This design was run with modified .lib files in place of the original ASAP7 PDK's. Gate delays, capacitances and power were changed (see the excerpt below), so these are not the results of the original ASAP7. The PDK's .lef, .gds and wire RC files are unchanged.

File: src/rtl/div_seq_32_pkg.sv
// Shared definitions for the sequential 32-bit divider.
// FSM encoding, step count and the divide-by-zero quotient.
package div_seq_32_pkg;

  typedef enum logic [1:0] {
    IDLE = 2'd0,
    RUN  = 2'd1,
    DONE = 2'd2
  } state_e;

  localparam int          DIV_STEPS  = 32;
  localparam logic [31:0] DIV_ZERO_Q = 32'hFFFF_FFFF;

  // Two's-complement negate when neg is set.
  function automatic logic [31:0] neg32(
    input logic [31:0] v,
    input logic        neg
  );
    return neg ? (~v + 32'd1) : v;
  endfunction

endpackage

File: src/rtl/div_seq_32_sub.sv
// 33-bit trial subtractor used by the restoring divider.
// borrow is set when b > a (difference would be negative).
module sub_33 (
  input  logic [32:0] a,
  input  logic [32:0] b,
  output logic [32:0] difference,
  output logic        borrow
);

  // Extend to 34 bits so the top bit is the borrow out.
  assign {borrow, difference} = {1'b0, a} - {1'b0, b};

endmodule

File: src/rtl/div_seq_32.sv
// Sequential 32-bit restoring divider, one quotient bit per cycle.
// Define DIV_SIGNED_EN to enable signed (DIV) operation via is_signed.
module div_seq_32
  import div_seq_32_pkg::*;
(
  input  logic        clk,
  input  logic        rst,
  input  logic        start,
  input  logic [31:0] dividend,
  input  logic [31:0] divisor,
  input  logic        is_signed,
  output logic        busy,
  output logic        done,
  output logic [31:0] quotient,
  output logic [31:0] remainder,
  output logic        div_by_zero
);

  state_e      state_q, state_d;
  logic [4:0]  cnt_q, cnt_d;
  logic [31:0] rem_q, rem_d;
  logic [31:0] quo_q, quo_d;
  logic [31:0] dvs_q, dvs_d;
  logic        zero_q, zero_d;
  logic        busy_q, busy_d;
  logic        done_q, done_d;
  logic [31:0] quotient_q, quotient_d;
  logic [31:0] remainder_q, remainder_d;
  logic        flag_q, flag_d;

  logic [31:0] dd_mag, dv_mag;
  logic [32:0] diff;
  logic        borrow;
  logic        unused_bits;

`ifdef DIV_SIGNED_EN
  logic neg_q_q, neg_q_d;
  logic neg_r_q, neg_r_d;

  assign dd_mag = neg32(dividend, is_signed & dividend[31]);
  assign dv_mag = neg32(divisor, is_signed & divisor[31]);
  assign unused_bits = diff[32];
`else
  assign dd_mag = dividend;
  assign dv_mag = divisor;
  assign unused_bits = diff[32] ^ is_signed;
`endif

  sub_33 u_sub (
    .a          ({rem_q, quo_q[31]}),
    .b          ({1'b0, dvs_q}),
    .difference (diff),
    .borrow     (borrow)
  );

  // Next-state, datapath step and registered output computation.
  always_comb begin
    state_d     = state_q;
    cnt_d       = cnt_q;
    rem_d       = rem_q;
    quo_d       = quo_q;
    dvs_d       = dvs_q;
    zero_d      = zero_q;
    busy_d      = (state_q != IDLE);
    done_d      = 1'b0;
    quotient_d  = quotient_q;
    remainder_d = remainder_q;
    flag_d      = flag_q;
`ifdef DIV_SIGNED_EN
    neg_q_d     = neg_q_q;
    neg_r_d     = neg_r_q;
`endif
    unique case (state_q)
      IDLE: begin
        if (start) begin
          dvs_d  = dv_mag;
          cnt_d  = 5'd0;
          zero_d = (divisor == 32'd0);
`ifdef DIV_SIGNED_EN
          neg_q_d = is_signed & (dividend[31] ^ divisor[31]);
          neg_r_d = is_signed & dividend[31];
`endif
          if (divisor == 32'd0) begin
            quo_d   = DIV_ZERO_Q;
            rem_d   = dividend;
            state_d = DONE;
          end else begin
            quo_d   = dd_mag;
            rem_d   = 32'd0;
            state_d = RUN;
          end
        end
      end
      RUN: begin
        rem_d = borrow ? {rem_q[30:0], quo_q[31]} : diff[31:0];
        quo_d = {quo_q[30:0], ~borrow};
        cnt_d = cnt_q + 5'd1;
        if (cnt_q == 5'(DIV_STEPS - 1)) begin
          state_d = DONE;
        end
      end
      DONE: begin
        done_d  = 1'b1;
        flag_d  = zero_q;
        state_d = IDLE;
`ifdef DIV_SIGNED_EN
        if (zero_q) begin
          quotient_d  = quo_q;
          remainder_d = rem_q;
        end else begin
          quotient_d  = neg32(quo_q, neg_q_q);
          remainder_d = neg32(rem_q, neg_r_q);
        end
`else
        quotient_d  = quo_q;
        remainder_d = rem_q;
`endif
      end
      default: begin
        state_d = IDLE;
      end
    endcase
  end

  // State, datapath and output registers with async reset.
  always_ff @(posedge clk or posedge rst) begin
    if (rst) begin
      state_q     <= IDLE;
      cnt_q       <= 5'd0;
      rem_q       <= 32'd0;
      quo_q       <= 32'd0;
      dvs_q       <= 32'd0;
      zero_q      <= 1'b0;
      busy_q      <= 1'b0;
      done_q      <= 1'b0;
      quotient_q  <= 32'd0;
      remainder_q <= 32'd0;
      flag_q      <= 1'b0;
`ifdef DIV_SIGNED_EN
      neg_q_q     <= 1'b0;
      neg_r_q     <= 1'b0;
`endif
    end else begin
      state_q     <= state_d;
      cnt_q       <= cnt_d;
      rem_q       <= rem_d;
      quo_q       <= quo_d;
      dvs_q       <= dvs_d;
      zero_q      <= zero_d;
      busy_q      <= busy_d;
      done_q      <= done_d;
      quotient_q  <= quotient_d;
      remainder_q <= remainder_d;
      flag_q      <= flag_d;
`ifdef DIV_SIGNED_EN
      neg_q_q     <= neg_q_d;
      neg_r_q     <= neg_r_d;
`endif
    end
  end

  assign busy        = busy_q;
  assign done        = done_q;
  assign quotient    = quotient_q;
  assign remainder   = remainder_q;
  assign div_by_zero = flag_q;

endmodule

File: config.mk
export PLATFORM = asap7
export DESIGN_NAME = div_seq_32
export DESIGN_NICKNAME = d
export VERILOG_FILES = /design/src/rtl/div_seq_32_pkg.sv /design/src/rtl/div_seq_32_sub.sv /design/src/rtl/div_seq_32.sv
export SDC_FILE = /design/constraint.sdc
export NUM_CORES = 1
export LEC_CHECK = 0
export BC_NLDM_LIB_FILES = /design/modified/asap7sc7p5t_AO_RVT_FF_nldm_211120.lib /design/modified/asap7sc7p5t_INVBUF_RVT_FF_nldm_220122.lib /design/modified/asap7sc7p5t_OA_RVT_FF_nldm_211120.lib /design/modified/asap7sc7p5t_SIMPLE_RVT_FF_nldm_211120.lib /design/modified/asap7sc7p5t_SEQ_RVT_FF_nldm_220123.lib
export BUFFER_PORTS_ARGS = -buffer_cell BUFx2_ASAP7_75t_R
export CAP_MARGIN = 20
export CORE_MARGIN = 1
export CORE_UTILIZATION = 45
export CORNER = BC
export CTS_CLUSTER_DIAMETER = 15
export DETAILED_ROUTE_END_ITERATION = 8
export PLACE_DENSITY = 0.71
export SLEW_MARGIN = 0
export SYNTH_ARGS = -nofsm -noshare
export SYNTH_HDL_FRONTEND = slang
export SYNTH_HIERARCHICAL = 1
export SYNTH_MINIMUM_KEEP_SIZE = 0
export SYNTH_SLANG_ARGS = --single-unit
File: constraint.sdc
# times in ps, capacitances in fF
create_clock -name clk -period 660 [get_ports clk]
set_input_delay 198 -clock clk [delete_from_list [all_inputs] [get_ports clk]]
set_output_delay 198 -clock clk [all_outputs]
set_load 5 [all_outputs]
File: asap7_excerpts/config.mk
# Excerpt of asap7/config.mk
# A value set with ?= is a default, which the design's own settings replace.
export DONT_USE_CELLS          = *x1p*_ASAP7* *xp*_ASAP7*
export DONT_USE_CELLS          += SDF* ICG*
export PLACE_DENSITY ?= 0.60
export MIN_ROUTING_LAYER       ?= M2
export MIN_CLK_ROUTING_LAYER   ?= M4
export MAX_ROUTING_LAYER       ?= M7
File: asap7_excerpts/tech.lef
# Excerpt of asap7/lef/asap7_tech_1x_201209.lef
LAYER M2
  TYPE ROUTING ;
  DIRECTION HORIZONTAL ;
  WIDTH 0.018 ;
  PITCH 0.045 0.036 ;
END M2
LAYER M3
  TYPE ROUTING ;
  DIRECTION VERTICAL ;
  PITCH 0.036 ;
  WIDTH 0.018 ;
END M3
LAYER M4
  TYPE ROUTING ;
  DIRECTION HORIZONTAL ;
  PITCH 0.048 ;
  WIDTH 0.024 ;
END M4
LAYER M5
  TYPE ROUTING ;
  DIRECTION VERTICAL ;
  PITCH 0.048 ;
  WIDTH 0.024 ;
END M5
LAYER M6
  TYPE ROUTING ;
  DIRECTION HORIZONTAL ;
  PITCH 0.064 ;
  WIDTH 0.032 ;
END M6
LAYER M7
  TYPE ROUTING ;
  DIRECTION VERTICAL ;
  PITCH 0.064 ;
  WIDTH 0.032 ;
  TYPE ROUTING ;
  DIRECTION VERTICAL ;
END M7
# Excerpt of asap7/lef/asap7sc7p5t_28_R_1x_220121a.lef
SITE asap7sc7p5t
  CLASS CORE ;
  SIZE 0.054 BY 0.270 ;
END asap7sc7p5t
File: asap7_excerpts/setRC.tcl
# Excerpt of asap7/setRC.tcl
# Resistance in kohm and capacitance in fF, per um of wire. Final timing uses extracted values instead.
set_layer_rc -layer M2 -resistance 4.62311E-02 -capacitance 1.84542E-01
set_layer_rc -layer M3 -resistance 3.63251E-02 -capacitance 1.53955E-01
set_layer_rc -layer M4 -resistance 2.03083E-02 -capacitance 1.89434E-01
set_layer_rc -layer M5 -resistance 1.93005E-02 -capacitance 1.71593E-01
set_layer_rc -layer M6 -resistance 1.18619E-02 -capacitance 1.76146E-01
set_layer_rc -layer M7 -resistance 1.25311E-02 -capacitance 1.47030E-01
set_wire_rc -signal -resistance 3.23151E-02 -capacitance 1.73323E-01
set_wire_rc -clock -resistance 5.13971E-02 -capacitance 1.44549E-01
File: asap7_excerpts/modified/cells.lib
/* Modified .lib (not the original ASAP7 values) */
/* An excerpt, not the whole library; the values are the modified ones that the flow read. Cells:
   for some kinds of gate, the type with the most total area after synthesis (run 1). It also covers
   part of the worst setup path after synthesis (run 1). Delay tables are given for some arcs of
   that path, cut to the rows and columns near its slews and loads. Of an arc's conditions, only
   those that set its delay on the path are kept. The other tables are samples, cut to their first
   index points. Units and nominal conditions, the same in each file, are given once. Other cells,
   attributes and tables are omitted. */
/* /design/modified/asap7sc7p5t_AO_RVT_FF_nldm_211120.lib (modified) */
library (asap7sc7p5t_AO_RVT_FF_nldm_211120) {
  delay_model : table_lookup;
  capacitive_load_unit (1,ff);
  leakage_power_unit : "1pW";
  time_unit : "1ps";
  voltage_unit : "1V";
  input_threshold_pct_fall : 50;
  input_threshold_pct_rise : 50;
  nom_voltage : 0.77;
  output_threshold_pct_fall : 50;
  output_threshold_pct_rise : 50;
  slew_lower_threshold_pct_fall : 10;
  slew_lower_threshold_pct_rise : 10;
  slew_upper_threshold_pct_fall : 90;
  slew_upper_threshold_pct_rise : 90;
  lu_table_template (delay_template_7x7_x1) {
    variable_1 : input_net_transition;
    variable_2 : total_output_net_capacitance;
  }
  cell (AO211x2_ASAP7_75t_R) {
    area : 0.23328;
    pin (Y) {
      direction : output;
      function : "(A1 * A2) + (B) + (C)";
      max_capacitance : 92.16;
      timing () {
        related_pin : "C";
        timing_sense : positive_unate;
        timing_type : combinational;
        when : "(A1 * !A2 * !B)";
        cell_fall (delay_template_7x7_x1) {
          index_1 ("10, 20");
          index_2 ("1.44, 2.88");
          values ( \
            "31.8978, 36.4633", \
            "36.8423, 41.3787" \
          );
        }
      }
    }
    pin (A1) {
      direction : input;
      capacitance : 1.16888;
    }
    pin (A2) {
      direction : input;
      capacitance : 1.10762;
    }
    pin (B) {
      direction : input;
      capacitance : 1.05743;
    }
    pin (C) {
      direction : input;
      capacitance : 1.10456;
    }
  }
  cell (AO221x1_ASAP7_75t_R) {
    area : 0.1458;
    leakage_power () {
      value : 62.1073;
    }
    pin (Y) {
      direction : output;
      function : "(A1 * A2) + (B1 * B2) + (C)";
      max_capacitance : 46.08;
    }
    pin (A1) {
      direction : input;
      capacitance : 0.613546;
    }
    pin (A2) {
      direction : input;
      capacitance : 0.573548;
    }
    pin (B1) {
      direction : input;
      capacitance : 0.667409;
    }
    pin (B2) {
      direction : input;
      capacitance : 0.628976;
    }
    pin (C) {
      direction : input;
      capacitance : 0.625262;
    }
  }
}
/* /design/modified/asap7sc7p5t_INVBUF_RVT_FF_nldm_220122.lib (modified) */
library (asap7sc7p5t_INVBUF_RVT_FF_nldm_211120) {
  lu_table_template (delay_template_7x7_x1) {
    variable_1 : input_net_transition;
    variable_2 : total_output_net_capacitance;
  }
  cell (BUFx2_ASAP7_75t_R) {
    area : 0.0729;
    leakage_power () {
      value : 80.0203;
    }
    pin (Y) {
      direction : output;
      function : "A";
      max_capacitance : 92.16;
      timing () {
        related_pin : "A";
        timing_sense : positive_unate;
        timing_type : combinational;
        cell_fall (delay_template_7x7_x1) {
          index_1 ("20, 40, 80");
          index_2 ("5.76, 11.52");
          values ( \
            "35.7691, 45.9777", \
            "43.1885, 53.5312", \
            "53.419, 64.048" \
          );
        }
      }
    }
    pin (A) {
      direction : input;
      capacitance : 0.502027;
    }
  }
  cell (INVx1_ASAP7_75t_R) {
    area : 0.04374;
    leakage_power () {
      value : 16.6343;
    }
    pin (Y) {
      direction : output;
      function : "!A";
      max_capacitance : 46.08;
      timing () {
        related_pin : "A";
        timing_sense : negative_unate;
        timing_type : combinational;
        cell_rise (delay_template_7x7_x1) {
          index_1 ("5, 10, 20");
          index_2 ("1.44, 2.88, 5.76");
          values ( \
            "9.94776, 15.314, 25.8983", \
            "12.2814, 17.6235, 28.2629", \
            "16.1764, 22.504, 33.1491" \
          );
        }
      }
    }
    pin (A) {
      direction : input;
      capacitance : 0.827296;
    }
  }
}
/* /design/modified/asap7sc7p5t_OA_RVT_FF_nldm_211120.lib (modified) */
library (asap7sc7p5t_OA_RVT_FF_nldm_211120) {
  lu_table_template (delay_template_7x7_x1) {
    variable_1 : input_net_transition;
    variable_2 : total_output_net_capacitance;
  }
  power_lut_template (power_template_7x7_x1) {
    variable_1 : input_transition_time;
    variable_2 : total_output_net_capacitance;
  }
  cell (OA211x2_ASAP7_75t_R) {
    area : 0.11664;
    pin (Y) {
      direction : output;
      function : "(A1 * B * C) + (A2 * B * C)";
      max_capacitance : 92.16;
      timing () {
        related_pin : "B";
        timing_sense : positive_unate;
        timing_type : combinational;
        when : "(A1 * A2 * C)";
        cell_fall (delay_template_7x7_x1) {
          index_1 ("10, 20");
          index_2 ("1.44, 2.88");
          values ( \
            "38.2878, 42.3424", \
            "42.6979, 46.7583" \
          );
        }
      }
    }
    pin (A1) {
      direction : input;
      capacitance : 0.514108;
    }
    pin (A2) {
      direction : input;
      capacitance : 0.541898;
    }
    pin (B) {
      direction : input;
      capacitance : 0.415166;
    }
    pin (C) {
      direction : input;
      capacitance : 0.424898;
    }
  }
  cell (OA21x2_ASAP7_75t_R) {
    area : 0.10206;
    leakage_power () {
      value : 58.0126;
    }
    pin (Y) {
      direction : output;
      function : "(A1 * B) + (A2 * B)";
      max_capacitance : 92.16;
      internal_power () {
        related_pin : "B";
        when : "(!A1 * A2)";
        rise_power (power_template_7x7_x1) {
          index_1 ("5, 10, 20");
          index_2 ("1.44, 2.88, 5.76");
          values ( \
            "0.183513, 0.192006, 0.201469", \
            "0.178526, 0.186455, 0.196422", \
            "0.174507, 0.180181, 0.183676" \
          );
        }
      }
    }
    pin (A1) {
      direction : input;
      capacitance : 0.587439;
    }
    pin (A2) {
      direction : input;
      capacitance : 0.616065;
    }
    pin (B) {
      direction : input;
      capacitance : 0.604505;
    }
  }
}
/* /design/modified/asap7sc7p5t_SIMPLE_RVT_FF_nldm_211120.lib (modified) */
library (asap7sc7p5t_SIMPLE_RVT_FF_nldm_250407) {
  lu_table_template (delay_template_7x7) {
    variable_1 : input_net_transition;
    variable_2 : total_output_net_capacitance;
  }
  power_lut_template (power_template_7x7) {
    variable_1 : input_transition_time;
    variable_2 : total_output_net_capacitance;
  }
  cell (AND2x2_ASAP7_75t_R) {
    area : 0.08748;
    cell_leakage_power : 74.9394;
    leakage_power () {
      value : 74.9394;
    }
    pin (Y) {
      direction : output;
      function : "(A * B)";
      max_capacitance : 92.16;
      timing () {
        related_pin : "B";
        timing_sense : positive_unate;
        timing_type : combinational;
        cell_fall (delay_template_7x7) {
          index_1 ("10, 20");
          index_2 ("1.44, 2.88");
          values ( \
            "23.8244, 27.2568", \
            "28.7175, 32.1265" \
          );
        }
      }
      internal_power () {
        related_pin : "B";
        rise_power (power_template_7x7) {
          index_1 ("5, 10, 20");
          index_2 ("1.44, 2.88");
          values ( \
            "0.363809, 0.375958", \
            "0.358307, 0.368927", \
            "0.351384, 0.357953" \
          );
        }
      }
    }
    pin (A) {
      direction : input;
      capacitance : 0.576838;
    }
    pin (B) {
      direction : input;
      capacitance : 0.588551;
    }
  }
  cell (MAJx2_ASAP7_75t_R) {
    area : 0.13122;
    cell_leakage_power : 70.163;
    leakage_power () {
      value : 70.163;
    }
    pin (Y) {
      direction : output;
      function : "(A * B) + (A * C) + (B * C)";
      max_capacitance : 92.16;
      timing () {
        related_pin : "A";
        timing_sense : positive_unate;
        timing_type : combinational;
        cell_rise (delay_template_7x7) {
          index_1 ("5, 10");
          index_2 ("1.44, 2.88");
          values ( \
            "29.3051, 33.8391", \
            "31.8521, 36.379" \
          );
        }
      }
    }
    pin (A) {
      direction : input;
      capacitance : 0.620484;
    }
    pin (B) {
      direction : input;
      capacitance : 1.17566;
    }
    pin (C) {
      direction : input;
      capacitance : 1.01244;
    }
  }
  cell (NAND2x1_ASAP7_75t_R) {
    area : 0.08748;
    cell_leakage_power : 75.9437;
    leakage_power () {
      value : 75.9437;
    }
    pin (Y) {
      direction : output;
      function : "(!A) + (!B)";
      max_capacitance : 46.08;
      timing () {
        related_pin : "A";
        timing_sense : negative_unate;
        timing_type : combinational;
        cell_rise (delay_template_7x7) {
          index_1 ("5, 10");
          index_2 ("0.72, 1.44, 2.88");
          values ( \
            "10.159, 12.7819, 17.8806", \
            "12.3061, 14.9447, 20.0781" \
          );
        }
      }
    }
    pin (A) {
      direction : input;
      capacitance : 1.11135;
    }
    pin (B) {
      direction : input;
      capacitance : 1.11297;
    }
  }
  cell (NOR2x1_ASAP7_75t_R) {
    area : 0.08748;
    cell_leakage_power : 23.8539;
    leakage_power () {
      value : 23.8539;
    }
    pin (Y) {
      direction : output;
      function : "(!A * !B)";
      max_capacitance : 46.08;
      timing () {
        related_pin : "A";
        timing_sense : negative_unate;
        timing_type : combinational;
        cell_rise (delay_template_7x7) {
          index_1 ("5, 10");
          index_2 ("0.72, 1.44");
          values ( \
            "9.74749, 12.4614", \
            "11.4984, 14.2988" \
          );
        }
      }
    }
    pin (A) {
      direction : input;
      capacitance : 1.22017;
    }
    pin (B) {
      direction : input;
      capacitance : 1.23669;
    }
  }
  cell (OR3x1_ASAP7_75t_R) {
    area : 0.08748;
    cell_leakage_power : 44.4121;
    leakage_power () {
      value : 44.4121;
    }
    pin (Y) {
      direction : output;
      function : "(A) + (B) + (C)";
      max_capacitance : 46.08;
      timing () {
        related_pin : "A";
        timing_sense : positive_unate;
        timing_type : combinational;
        cell_rise (delay_template_7x7) {
          index_1 ("5, 10, 20");
          index_2 ("0.72, 1.44");
          values ( \
            "9.78582, 11.8248", \
            "11.1644, 13.2059", \
            "13.0473, 15.1183" \
          );
        }
      }
    }
    pin (A) {
      direction : input;
      capacitance : 0.797508;
    }
    pin (B) {
      direction : input;
      capacitance : 0.748088;
    }
    pin (C) {
      direction : input;
      capacitance : 0.788447;
    }
  }
  cell (TIEHIx1_ASAP7_75t_R) {
    area : 0.04374;
    cell_leakage_power : 0.415126;
    leakage_power () {
      value : 0.415126;
    }
    pin (H) {
      direction : output;
      function : "1";
    }
  }
  cell (XNOR2x2_ASAP7_75t_R) {
    area : 0.16038;
    cell_leakage_power : 94.1626;
    leakage_power () {
      value : 94.1626;
    }
    pin (Y) {
      direction : output;
      function : "(A * B) + (!A * !B)";
      max_capacitance : 92.16;
      timing () {
        related_pin : "A";
        timing_sense : non_unate;
        timing_type : combinational;
        cell_rise (delay_template_7x7) {
          index_1 ("5, 10, 20");
          index_2 ("1.44, 2.88");
          values ( \
            "21.5647, 23.9228", \
            "22.7663, 25.13", \
            "24.8694, 27.2301" \
          );
        }
      }
    }
    pin (A) {
      direction : input;
      capacitance : 1.04977;
    }
    pin (B) {
      direction : input;
      capacitance : 0.98391;
    }
  }
}
/* /design/modified/asap7sc7p5t_SEQ_RVT_FF_nldm_220123.lib (modified) */
library (asap7sc7p5t_SEQ_RVT_FF_nldm_220123) {
  lu_table_template (delay_template_7x7) {
    variable_1 : input_net_transition;
    variable_2 : total_output_net_capacitance;
  }
  power_lut_template (passive_power_template_7x1) {
    variable_1 : input_transition_time;
  }
  cell (DFFASRHQNx1_ASAP7_75t_R) {
    area : 0.37908;
    leakage_power () {
      value : 171.604;
    }
    pin (QN) {
      direction : output;
      function : "IQN";
      max_capacitance : 46.08;
      timing () {
        related_pin : "CLK";
        timing_sense : non_unate;
        timing_type : rising_edge;
        cell_fall (delay_template_7x7) {
          index_1 ("5, 10");
          index_2 ("0.72, 1.44, 2.88");
          values ( \
            "44.1921, 48.9332, 56.5755", \
            "46.0461, 50.7933, 58.4363" \
          );
        }
      }
    }
    pin (CLK) {
      direction : input;
      capacitance : 0.427679;
      internal_power () {
        when : "(!D * !RESETN * !SETN * !QN)";
        rise_power (passive_power_template_7x1) {
          index_1 ("5, 10");
          values ( \
            "0.2676, 0.263728" \
          );
        }
      }
    }
    pin (D) {
      direction : input;
      capacitance : 0.529915;
    }
    pin (RESETN) {
      direction : input;
      capacitance : 0.682473;
    }
    pin (SETN) {
      direction : input;
      capacitance : 0.989791;
    }
    ff (IQN,IQNN) {
      clear : "!SETN";
      clocked_on : "CLK";
      next_state : "!D";
      preset : "!RESETN";
    }
  }
}
Results with the modified .lib:
# Cells and area after synthesis (run 1), for the excerpt's cell types
# cell n total_area_um2
set synth_cell_usage {}
lappend synth_cell_usage {DFFASRHQNx1 171 64.823}
lappend synth_cell_usage {OA21x2 110 11.227}
lappend synth_cell_usage {AND2x2 125 10.935}
lappend synth_cell_usage {INVx1 204 8.923}
lappend synth_cell_usage {XNOR2x2 43 6.896}
lappend synth_cell_usage {AO221x1 41 5.978}
lappend synth_cell_usage {OR3x1 68 5.949}
lappend synth_cell_usage {MAJx2 30 3.937}
lappend synth_cell_usage {BUFx2 52 3.791}
lappend synth_cell_usage {NAND2x1 12 1.050}
lappend synth_cell_usage {NOR2x1 10 0.875}
lappend synth_cell_usage {AO211x2 3 0.700}
lappend synth_cell_usage {OA211x2 6 0.700}
lappend synth_cell_usage {TIEHIx1 1 0.044}
lappend synth_cell_usage {{other types (31)} 235 28.198}
lappend synth_cell_usage {{all cells} 1111 154.023}

# Cell delays on the worst setup path before layout (run 1)
# No wires, ideal clock.
dict set report synth_path_start {
  path_kind {flip-flop to flip-flop}
  launch_clock_arrival_ps 0.0
}
# cell arc edge_in_out in_slew_ps load_fF cell_delay_ps t_out_ps
set synth_arcs {}
lappend synth_arcs {DFFASRHQNx1 {CLK to QN} {rise to fall} 0.0 0.83 43.0 43.0}
lappend synth_arcs {INVx1 {A to Y} {fall to rise} 18.2 4.77 28.6 71.7}
lappend synth_arcs {INVx1 {A to Y} {rise to fall} 43.9 3.25 28.5 100.2}
lappend synth_arcs {AO21x1 {A2 to Y} {fall to fall} 35.6 0.62 36.7 136.9}
lappend synth_arcs {AO221x1 {B2 to Y} {fall to fall} 14.3 0.41 38.4 175.2}
lappend synth_arcs {OA211x2 {B to Y} {fall to fall} 13.6 1.41 39.8 215.0}
lappend synth_arcs {AO221x1 {B1 to Y} {fall to fall} 15.8 1.10 42.4 257.4}
lappend synth_arcs {AO211x2 {C to Y} {fall to fall} 19.6 2.43 39.8 297.1}
lappend synth_arcs {AND3x1 {C to Y} {fall to fall} 19.0 1.24 26.2 323.3}
lappend synth_arcs {AOI211x1 {C to Y} {fall to rise} 13.5 3.51 39.8 363.1}
lappend synth_arcs {INVx1 {A to Y} {rise to fall} 68.1 3.68 35.6 398.7}
lappend synth_arcs {BUFx2 {A to Y} {fall to fall} 45.2 7.16 47.0 445.7}
lappend synth_arcs {AO21x1 {A1 to Y} {fall to fall} 31.9 0.59 37.9 483.6}
lappend synth_arcs {AND2x2 {B to Y} {fall to fall} 13.7 0.63 23.7 507.3}
lappend synth_arcs {AO221x1 {C to Y} {fall to fall} 8.9 0.53 38.7 546.0}
dict set report synth_path_end {
  arrival_time_ps 546.0
  required_ps 651.2
  path_slack_ps 105.1
}

Results with the modified .lib:
==> results.py, run 1 <==
metrics = {
    "outcome": {
        "outcome": "finished, final reports clean",
    },
    "final_layout": {
        "antenna_cells": 0,
        "area_delta_synth_final_pct": 15.04,
        "drive_above_1_share_pct": 42.75,
        "final_common_cell": "INVx1",
        "fillers": 1835,
        "final_nets": 1450,
        "fin_cells": 1530,
        "mostFrequentLayoutCells": "INVx1, DFFASRHQNx1, TIEHIx1",
    },
    "setup_path": {
        "cp_cell_sequence": "INVx1 > XNOR2x2 > OA211x2 > OA31x2 > OA21x2 > AO211x2 > AO211x2 > AND3x1 > AOI211x1 > BUFx3 > AND2x2 > AO21x1 > AND2x2 > AO221x1",
        "path_class": "register to register",
        "worstSetupStartpointType": "register",
        "cp.required_ps": 742,
        "setup.worst_path.start": "rem_q[3]",
        "cpMaxStageDelayCell": "AO211x2",
        "reg2reg_depth": 14,
        "cp.arrival_ps": 669,
        "endpoint_kind": "register",
        "cp_max_fo": 18,
        "r2r_start": "rem_q[3]",
        "critPathMaxStageDelay_ps": 58,
    },
    "floorplanning": {
        "dieArea_um2": 418.0,
        "rows": 68,
        "start_util_pct": 45.29,
        "die_w_um": 20.45,
        "pin_count": 135,
        "die_h_um": 20.45,
        "core_um2": 338.1,
    },
    "global_routing": {
        "use_m3_pct": 17.04,
        "gr-usage-all-layers_pct": 9.186,
        "grt_max_degree": 69,
        "grt_pass1_wl_um": 4877,
        "use_m2_pct": 23.31,
        "use_m4_pct": 2.133,
        "overflow": 0,
        "first_global_vias": 9524,
        "top_usage_layer": "M2",
    },
    "cts": {
        "cts.clk_slew.worst_paths_ps": 19,
        "cts.sinks": 171,
        "htreeDepth": 4,
        "postCtsSetupRepairBufs": 0,
        "clockBufferDepth": 2,
        "clk_latency_ps": 93,
        "cts-resized-gates": 0,
        "ctsRootBufferMaster": "BUFx4",
        "cts_buffers": 17,
        "holdBufCountCts": 0,
        "cts_tree": "built",
    },
    "route": {
        "wire_per_inst_um": 2.048,
        "route.detailed.drc": 0,
        "wl_m4_um": 368,
        "m3_length_um": 1408,
        "wl_m2_um": 1234,
        "viasPerCell": 7.088,
        "route.antenna.remaining_nets": 0,
        "vias": 10840,
        "routed_wl_um": 3134,
        "dr.pass1.iters": 4,
        "drt_iter0_drc": 349,
    },
    "timing": {
        "hold_viol": 0,
        "rsz0062_at_grt": "no",
        "timing.fmax_mhz": 1703,
        "slew_headroom_pct": 23.72,
        "setup_slack_ps": 72.86,
        "period_share_pct": 88.96,
        "maxSlewViolCount": 0,
        "fin_crit_ps": 587.1,
        "finalSetupViolCount": 0,
        "setup_tns_ps": 0,
        "worst_pin_slew_ps": 244.1,
        "fin_worst_skew_ps": 6.524,
    },
    "placement": {
        "dp.cells": 1498,
        "place_ws_ps": 80.46,
        "place.port_buffers": 133,
        "gp_routability_congestion": 0.5915,
        "dp_hpwl_um": 2419,
    },
    "power_and_ir_drop": {
        "ir_drop_uv": 3082,
        "cellLeakagePower_nw": 71.42,
        "finalPower_mw": 2.035,
        "p_per_area_mw_per_mm2": 11550,
    },
    "yosys": {
        "synth.cell_area_um2": 153.1,
        "yosysWarnings": 33,
        "netlist_instances": 1103,
        "syn_area_per_cell_um2": 0.1388,
    },
    "flow_run": {
        "drv_cap": 0,
    },
    "min_path": {
        "min-delay-start": "state_q[0]",
        "hold_depth": 1,
        "hp-class": "register to register",
    },
}
-- power by group --
group	switching, mW	internal [mW]	leakage, nW
Combinational	0.740	0.463	49.4
Clock	0.147	0.128	4.07
Sequential	0.0651	0.492	18.0
-- per-layer routing --
metal / up-vias / share of wire, %
M2: 5965 / 39
M7: - / 0
M4: 84 / 12
M3: 709 / 45
M1: 4082 / -
M6: 0 / 0
M5: 4 / 3.9
-- area by class of cell --
class / count / area [µm²] / area share (%)
tap: 136 / 3.966 / 2.251
sequential: 171 / 64.82 / 36.80
multi-input combinational: 665 / 74.58 / 42.34
timing repair buffer: 147 / 10.98 / 6.233
tie: 173 / 7.567 / 4.296
clock inverter: 12 / 0.8894 / 0.5049
inverter: 206 / 9.098 / 5.165
clock buffer: 20 / 4.243 / 2.409
-- per-stage QoR --
step	hold WS, ps	instance area [µm²]	utilization [%]
after floorplan	52.36	160.6	-
after global placement	54.75	171.0	50.58
after detailed placement	54.95	171.0	50.58
after CTS	55.25	176.1	52.10
after global routing	56.75	176.1	52.10
final	55.86	176.1	52.10
-- worst paths after layout --
path | endpoint | slack [ps]
setup / recovery | rem_q[15] | 73
setup reg to reg | rem_q[15] | 73
max in group asynchronous | quo_q[7] | 387
min in group asynchronous | quotient[0] | 123
hold reg to reg | busy | 56
hold / removal | busy | 56
-- flip-flops by register name (all words and copies together) (netlist names) --
register     flops
dvs_q           32
state_q          2
zero_q           1
cnt_q            5
remainder       32
rem_q           32
quo_q           32
div_by_zero      1
done             1
quotient        32
busy             1
-- critical path, delay by kind of cell, from the launching register on --
| family | cells | cell delay, ps |
|---|---|---|
| DFF | 1 | 50 |
| AOI/OAI and AO/OA | 8 | 310 |
| xor gates and xnor gates | 1 | 32 |
| buffers and inverters | 2 | 81 |
| and+or+nand+nor | 3 | 94 |
(Power assumes the default switching activity.)
==> inputs of run 2 (changes only) <==
--- a/config.mk
+++ b/config.mk
@@ -8,6 +8,7 @@
 export BC_NLDM_LIB_FILES = /design/modified/asap7sc7p5t_AO_RVT_FF_nldm_211120.lib /design/modified/asap7sc7p5t_INVBUF_RVT_FF_nldm_220122.lib /design/modified/asap7sc7p5t_OA_RVT_FF_nldm_211120.lib /design/modified/asap7sc7p5t_SIMPLE_RVT_FF_nldm_211120.lib /design/modified/asap7sc7p5t_SEQ_RVT_FF_nldm_220123.lib
 export BUFFER_PORTS_ARGS = -buffer_cell BUFx2_ASAP7_75t_R
 export CAP_MARGIN = 20
+export CORE_ASPECT_RATIO = 0.7
 export CORE_MARGIN = 1
 export CORE_UTILIZATION = 45
 export CORNER = BC
Results with the modified .lib:
==> run 2 against run 1 <==
Effect of this change: hold slack worse by 4.5 ps; maximum frequency is 1.5% lower; global-route usage grew 0.26 points; utilization increased by 1.3 points; cell area up 0.82%; critical path type unchanged; largest cell class unchanged.
==> results.py, run 2 (synthesis results as in run 1) <==
metrics = {
    "timing": {
        "slew_headroom_pct": 3.122,
        "fin_worst_skew_ps": 9.918,
        "fin_crit_ps": 596.0,
        "period_share_pct": 90.30,
        "worst_pin_slew_ps": 310.0,
        "timing.fmax_mhz": 1678,
        "setup_tns_ps": 0,
        "rsz0062_at_grt": "no",
        "setup_slack_ps": 64.00,
        "finalSetupViolCount": 0,
        "hold_viol": 0,
        "maxSlewViolCount": 0,
    },
    "cts": {
        "cts_tree": "built",
        "cts_buffers": 17,
        "clk_latency_ps": 88,
        "clockBufferDepth": 2,
        "cts.clk_slew.worst_paths_ps": 16,
        "htreeDepth": 4,
        "postCtsSetupRepairBufs": 0,
        "holdBufCountCts": 0,
        "ctsRootBufferMaster": "BUFx8",
        "cts.sinks": 171,
        "cts-resized-gates": 0,
    },
    "floorplanning": {
        "rows": 56,
        "die_w_um": 24.05,
        "start_util_pct": 46.08,
        "die_h_um": 17.43,
        "dieArea_um2": 419.2,
        "core_um2": 332.3,
        "pin_count": 135,
    },
    "final_layout": {
        "final_common_cell": "INVx1",
        "final_nets": 1448,
        "area_delta_synth_final_pct": 15.98,
        "mostFrequentLayoutCells": "INVx1, DFFASRHQNx1, TIEHIx1",
        "drive_above_1_share_pct": 42.67,
        "final_core_util_pct": 53.44,
        "antenna_cells": 0,
    },
    "setup_path": {
        "endpoint_kind": "register",
        "cpMaxStageDelayCell": "DFFASRHQNx1",
        "cp_max_fo": 31,
        "cp.required_ps": 733,
        "path_class": "register to register",
        "cp_num_buf_inv": 4,
        "worstSetupStartpointType": "register",
        "cp_cell_sequence": "INVx1 > INVx1 > AO21x1 > AO221x1 > OA211x2 > AO221x1 > AO211x2 > AND3x1 > AOI211x1 > INVx1 > BUFx6f > AO21x1 > AND2x2 > AO221x1",
        "cp.arrival_ps": 669,
        "crit_family": "compound AO/OA/AOI/OAI gates",
        "setup.worst_path.start": "dvs_q[20]",
        "critPathMaxStageDelay_ps": 49,
        "r2r_start": "dvs_q[20]",
    },
    "route": {
        "dr.pass1.iters": 4,
        "viasPerCell": 7.210,
        "route.antenna.remaining_nets": 0,
        "routed_wl_um": 3269,
        "wire_per_inst_um": 2.174,
        "drt_iter0_drc": 335,
        "vias": 10840,
        "route.detailed.drc": 0,
    },
    "power_and_ir_drop": {
        "ir_drop_uv": 6393,
        "p_sw_share_pct": 45.95,
        "p_int_mw": 1.152,
        "clock_power_share_pct": 16.8,
        "p_sw_mw": 0.9799,
        "p_seq_share_pct": 26.4,
        "power_frac_comb_pct": 56.8,
        "cellLeakagePower_nw": 73.51,
        "p_per_area_mw_per_mm2": 12010,
    },
    "global_routing": {
        "grt_pass1_wl_um": 5058,
        "overflow": 0,
        "grt_max_degree": 78,
        "first_global_vias": 9607,
        "gr-usage-all-layers_pct": 9.448,
    },
    "outcome": {
        "outcome": "finished, final reports clean",
    },
    "min_path": {
        "min-delay-start": "state_q[0]",
        "hp-class": "register to register",
    },
    "placement": {
        "dp_hpwl_um": 2537,
        "place.port_buffers": 133,
        "place_ws_ps": 75.30,
        "gp_routability_congestion": 0.5722,
    },
    "flow_run": {
        "drv_cap": 0,
    },
}
[run 2: final cells by class]
type	instances	area, µm²
Fill cell	1704	154.7
Multi-Input combinational cell	665	74.58
Sequential cell	171	64.82
Timing Repair Buffer	145	10.92
Inverter	206	9.098
Tie cell	173	7.567
Clock buffer	21	6.342
Tap cell	112	3.266
Clock inverter	11	0.9914
[run 2: worst paths after layout]
check	end	slack (ps)	depth (start not counted)
max	rem_q[1]	64	14
min	busy	51	1
max reg2reg	rem_q[1]	64	14
min reg2reg	busy	51	1
max in group asynchronous	cnt_q[3]	401	3
min in group asynchronous	quotient[0]	136	2
[run 2: per-layer routing]
| layer | GRT usage, % | wire [µm] |
|---|---|---|
| M2 | 24.98 | 1338 |
| M3 | 16.67 | 1382 |
| M4 | 3.238 | 470 |
| M5 | 1.820 | 78 |
| M6 | 0 | 0 |
| M7 | 0 | 0 |
[run 2: power groups by stage]
stage / sequential (mW) / combinational (mW) / clock, mW
finish: 0.562 / 1.21 / 0.359
global route: 0.570 / 1.27 / 0.375
CTS: 0.563 / 1.21 / 0.362
floorplan: 0.563 / 1.05 / 0
detailed placement: 0.571 / 1.21 / 0
global placement: 0.569 / 1.20 / 0
[run 2: per-stage QoR]
step,area [µm²],instances,power [mW],hold slack (ps)
global placement,170.3,1472,1.765,55.24
finish,177.6,1504,2.132,51.33
floorplan,160.6,1274,1.613,52.36
CTS,177.6,1504,2.137,49.37
detailed placement,170.3,1472,1.780,55.55
global route,177.6,1504,2.215,53.45
==> inputs of run 3 (changes only) <==
==> constraint.sdc (replaced) <==
# times in ps, capacitances in fF
create_clock -name clk -period 773 [get_ports clk]
set_input_delay 231.9 -clock clk [delete_from_list [all_inputs] [get_ports clk]]
set_output_delay 231.9 -clock clk [all_outputs]
set_load 5 [all_outputs]
Results with the modified .lib:
==> run 3 against run 2 <==
Effect of this change: total power decreased by 15%; wire length increased by 0.58%; clock power decreased by 13%; combinational power decreased by 15%; sequential power decreased by 15%; first-iteration DRC count increased by 8.4%; hold slack about the same; setup slack improved by 68 ps; sequential share of layout area increased by 0.072 points; critical path depth unchanged; critical path type unchanged; largest power group unchanged; highest routed layer unchanged.
==> results.py, run 3 (synthesis results as in run 1) <==
metrics = {
    "timing": {
        "rsz0062_at_grt": "no",
        "setup_tns_ps": 0,
        "fin_crit_ps": 641.4,
        "fin_worst_skew_ps": 7.262,
        "hold_viol": 0,
        "worst_pin_slew_ps": 253.0,
        "finalSetupViolCount": 0,
        "maxSlewViolCount": 0,
        "slew_headroom_pct": 20.93,
        "timing.fmax_mhz": 1559,
        "period_share_pct": 82.98,
    },
    "floorplanning": {
        "pin_count": 135,
        "core_um2": 332.3,
        "die_w_um": 24.05,
        "dieArea_um2": 419.2,
        "start_util_pct": 46.08,
        "die_h_um": 17.43,
        "rows": 56,
    },
    "global_routing": {
        "first_global_vias": 9682,
        "grt_pass1_wl_um": 5126,
        "overflow": 0,
        "grt_max_degree": 92,
        "gr-usage-all-layers_pct": 9.641,
    },
    "final_layout": {
        "fillers": 1755,
        "final_common_cell": "INVx1",
        "antenna_cells": 0,
        "final_nets": 1444,
        "final_core_util_pct": 53.33,
        "mostFrequentLayoutCells": "INVx1, DFFASRHQNx1, TIEHIx1",
        "area_delta_synth_final_pct": 15.75,
        "drive_above_1_share_pct": 42.51,
    },
    "power_and_ir_drop": {
        "p_per_area_mw_per_mm2": 10280,
        "cellLeakagePower_nw": 73.17,
        "ir_drop_uv": 5461,
    },
    "setup_path": {
        "cp.required_ps": 847,
        "path_class": "register to register",
        "cp.arrival_ps": 716,
        "worstSetupEndpoint": "rem_q[17]",
        "r2r_start": "dvs_q[20]",
        "r2r_slack_ps": 132,
        "cp_max_fo": 18,
        "reg2reg_depth": 14,
        "r2r-end": "rem_q[17]",
        "endpoint_kind": "register",
        "setup.worst_path.start": "dvs_q[20]",
        "worstSetupStartpointType": "register",
    },
    "cts": {
        "cts_tree": "built",
        "clk_latency_ps": 88,
        "holdBufCountCts": 0,
        "ctsRootBufferMaster": "BUFx8",
        "cts_buffers": 17,
        "htreeDepth": 4,
        "cts-resized-gates": 0,
        "clockBufferDepth": 2,
        "postCtsSetupRepairBufs": 0,
        "cts.clk_slew.worst_paths_ps": 16,
        "cts.sinks": 171,
    },
    "route": {
        "routed_wl_um": 3288,
        "route.detailed.drc": 0,
        "wire_per_inst_um": 2.192,
        "drt_iter0_drc": 363,
        "route.antenna.remaining_nets": 0,
        "dr.pass1.iters": 4,
        "viasPerCell": 7.285,
        "vias": 10930,
    },
    "placement": {
        "place.port_buffers": 133,
        "gp_routability_congestion": 0.5661,
        "dp_hpwl_um": 2527,
    },
    "flow_run": {
        "drv_cap": 0,
    },
    "min_path": {
        "min-delay-start": "state_q[0]",
        "hp-class": "register to register",
    },
    "outcome": {
        "outcome": "finished, final reports clean",
    },
}
-- run 3: final cells by class --
class,instances,area [µm²],area share [%]
Inverter,206,9.098,5.133
Tap cell,112,3.266,1.843
Clock inverter,11,0.9477,0.5347
Clock buffer,21,6.503,3.669
Sequential cell,171,64.82,36.57
Tie cell,173,7.567,4.270
Timing Repair Buffer,141,10.45,5.898
Multi-Input combinational cell,665,74.58,42.08
-- run 3: worst max-delay path, cell delays in order (launching register included) --
cell	delay, ps
DFFASRHQNx1	49
INVx1	31
INVx1	32
AO21x1	40
AO221x1	41
OA211x2	41
AO221x1	43
AO211x2	44
AND3x1	29
AOI211x1	27
INVx1	70
BUFx3	66
AO21x1	43
AND2x2	24
AO221x1	42
-- run 3: report_power, final --
part / switching (mW) / internal [mW] / total (mW)
Sequential: 0.0563 / 0.421 / 0.478
Combinational: 0.638 / 0.396 / 1.03
Clock: 0.142 / 0.169 / 0.311
-- run 3: per-layer routing --
layer | vias up | GRT usage (%) | routed length (µm)
M7 | - | 0 | 0
M1 | 4071 | - | -
M3 | 713 | 16.51 | 1394
M5 | 0 | 2.055 | 82
M6 | 0 | 0 | 0
M2 | 6057 | 26.05 | 1357
M4 | 87 | 3.137 | 454
-- run 3: worst min path at each step --
stage / to / slack [ps] / depth (start not counted)
2_1_floorplan: busy / 52 / 1
3_3_place_gp: busy / 55 / 1
3_5_place_dp: busy / 56 / 1
4_1_cts: busy / 50 / 1
5_1_grt: busy / 54 / 1
6_report: busy / 51 / 1
-- run 3: stage by stage --
step / cells / hold WS [ps] / power, mW / instance area (µm²) / setup WS [ps]
floorplan: 1274 / 52.36 / 1.377 / 160.6 / 164.4
global placement: 1468 / 55.25 / 1.506 / 169.8 / 138.2
detailed placement: 1468 / 55.63 / 1.519 / 169.8 / 134.3
CTS: 1500 / 50.13 / 1.827 / 177.2 / 132.9
global route: 1500 / 53.95 / 1.893 / 177.2 / 108.2
finish: 1500 / 51.37 / 1.822 / 177.2 / 131.6
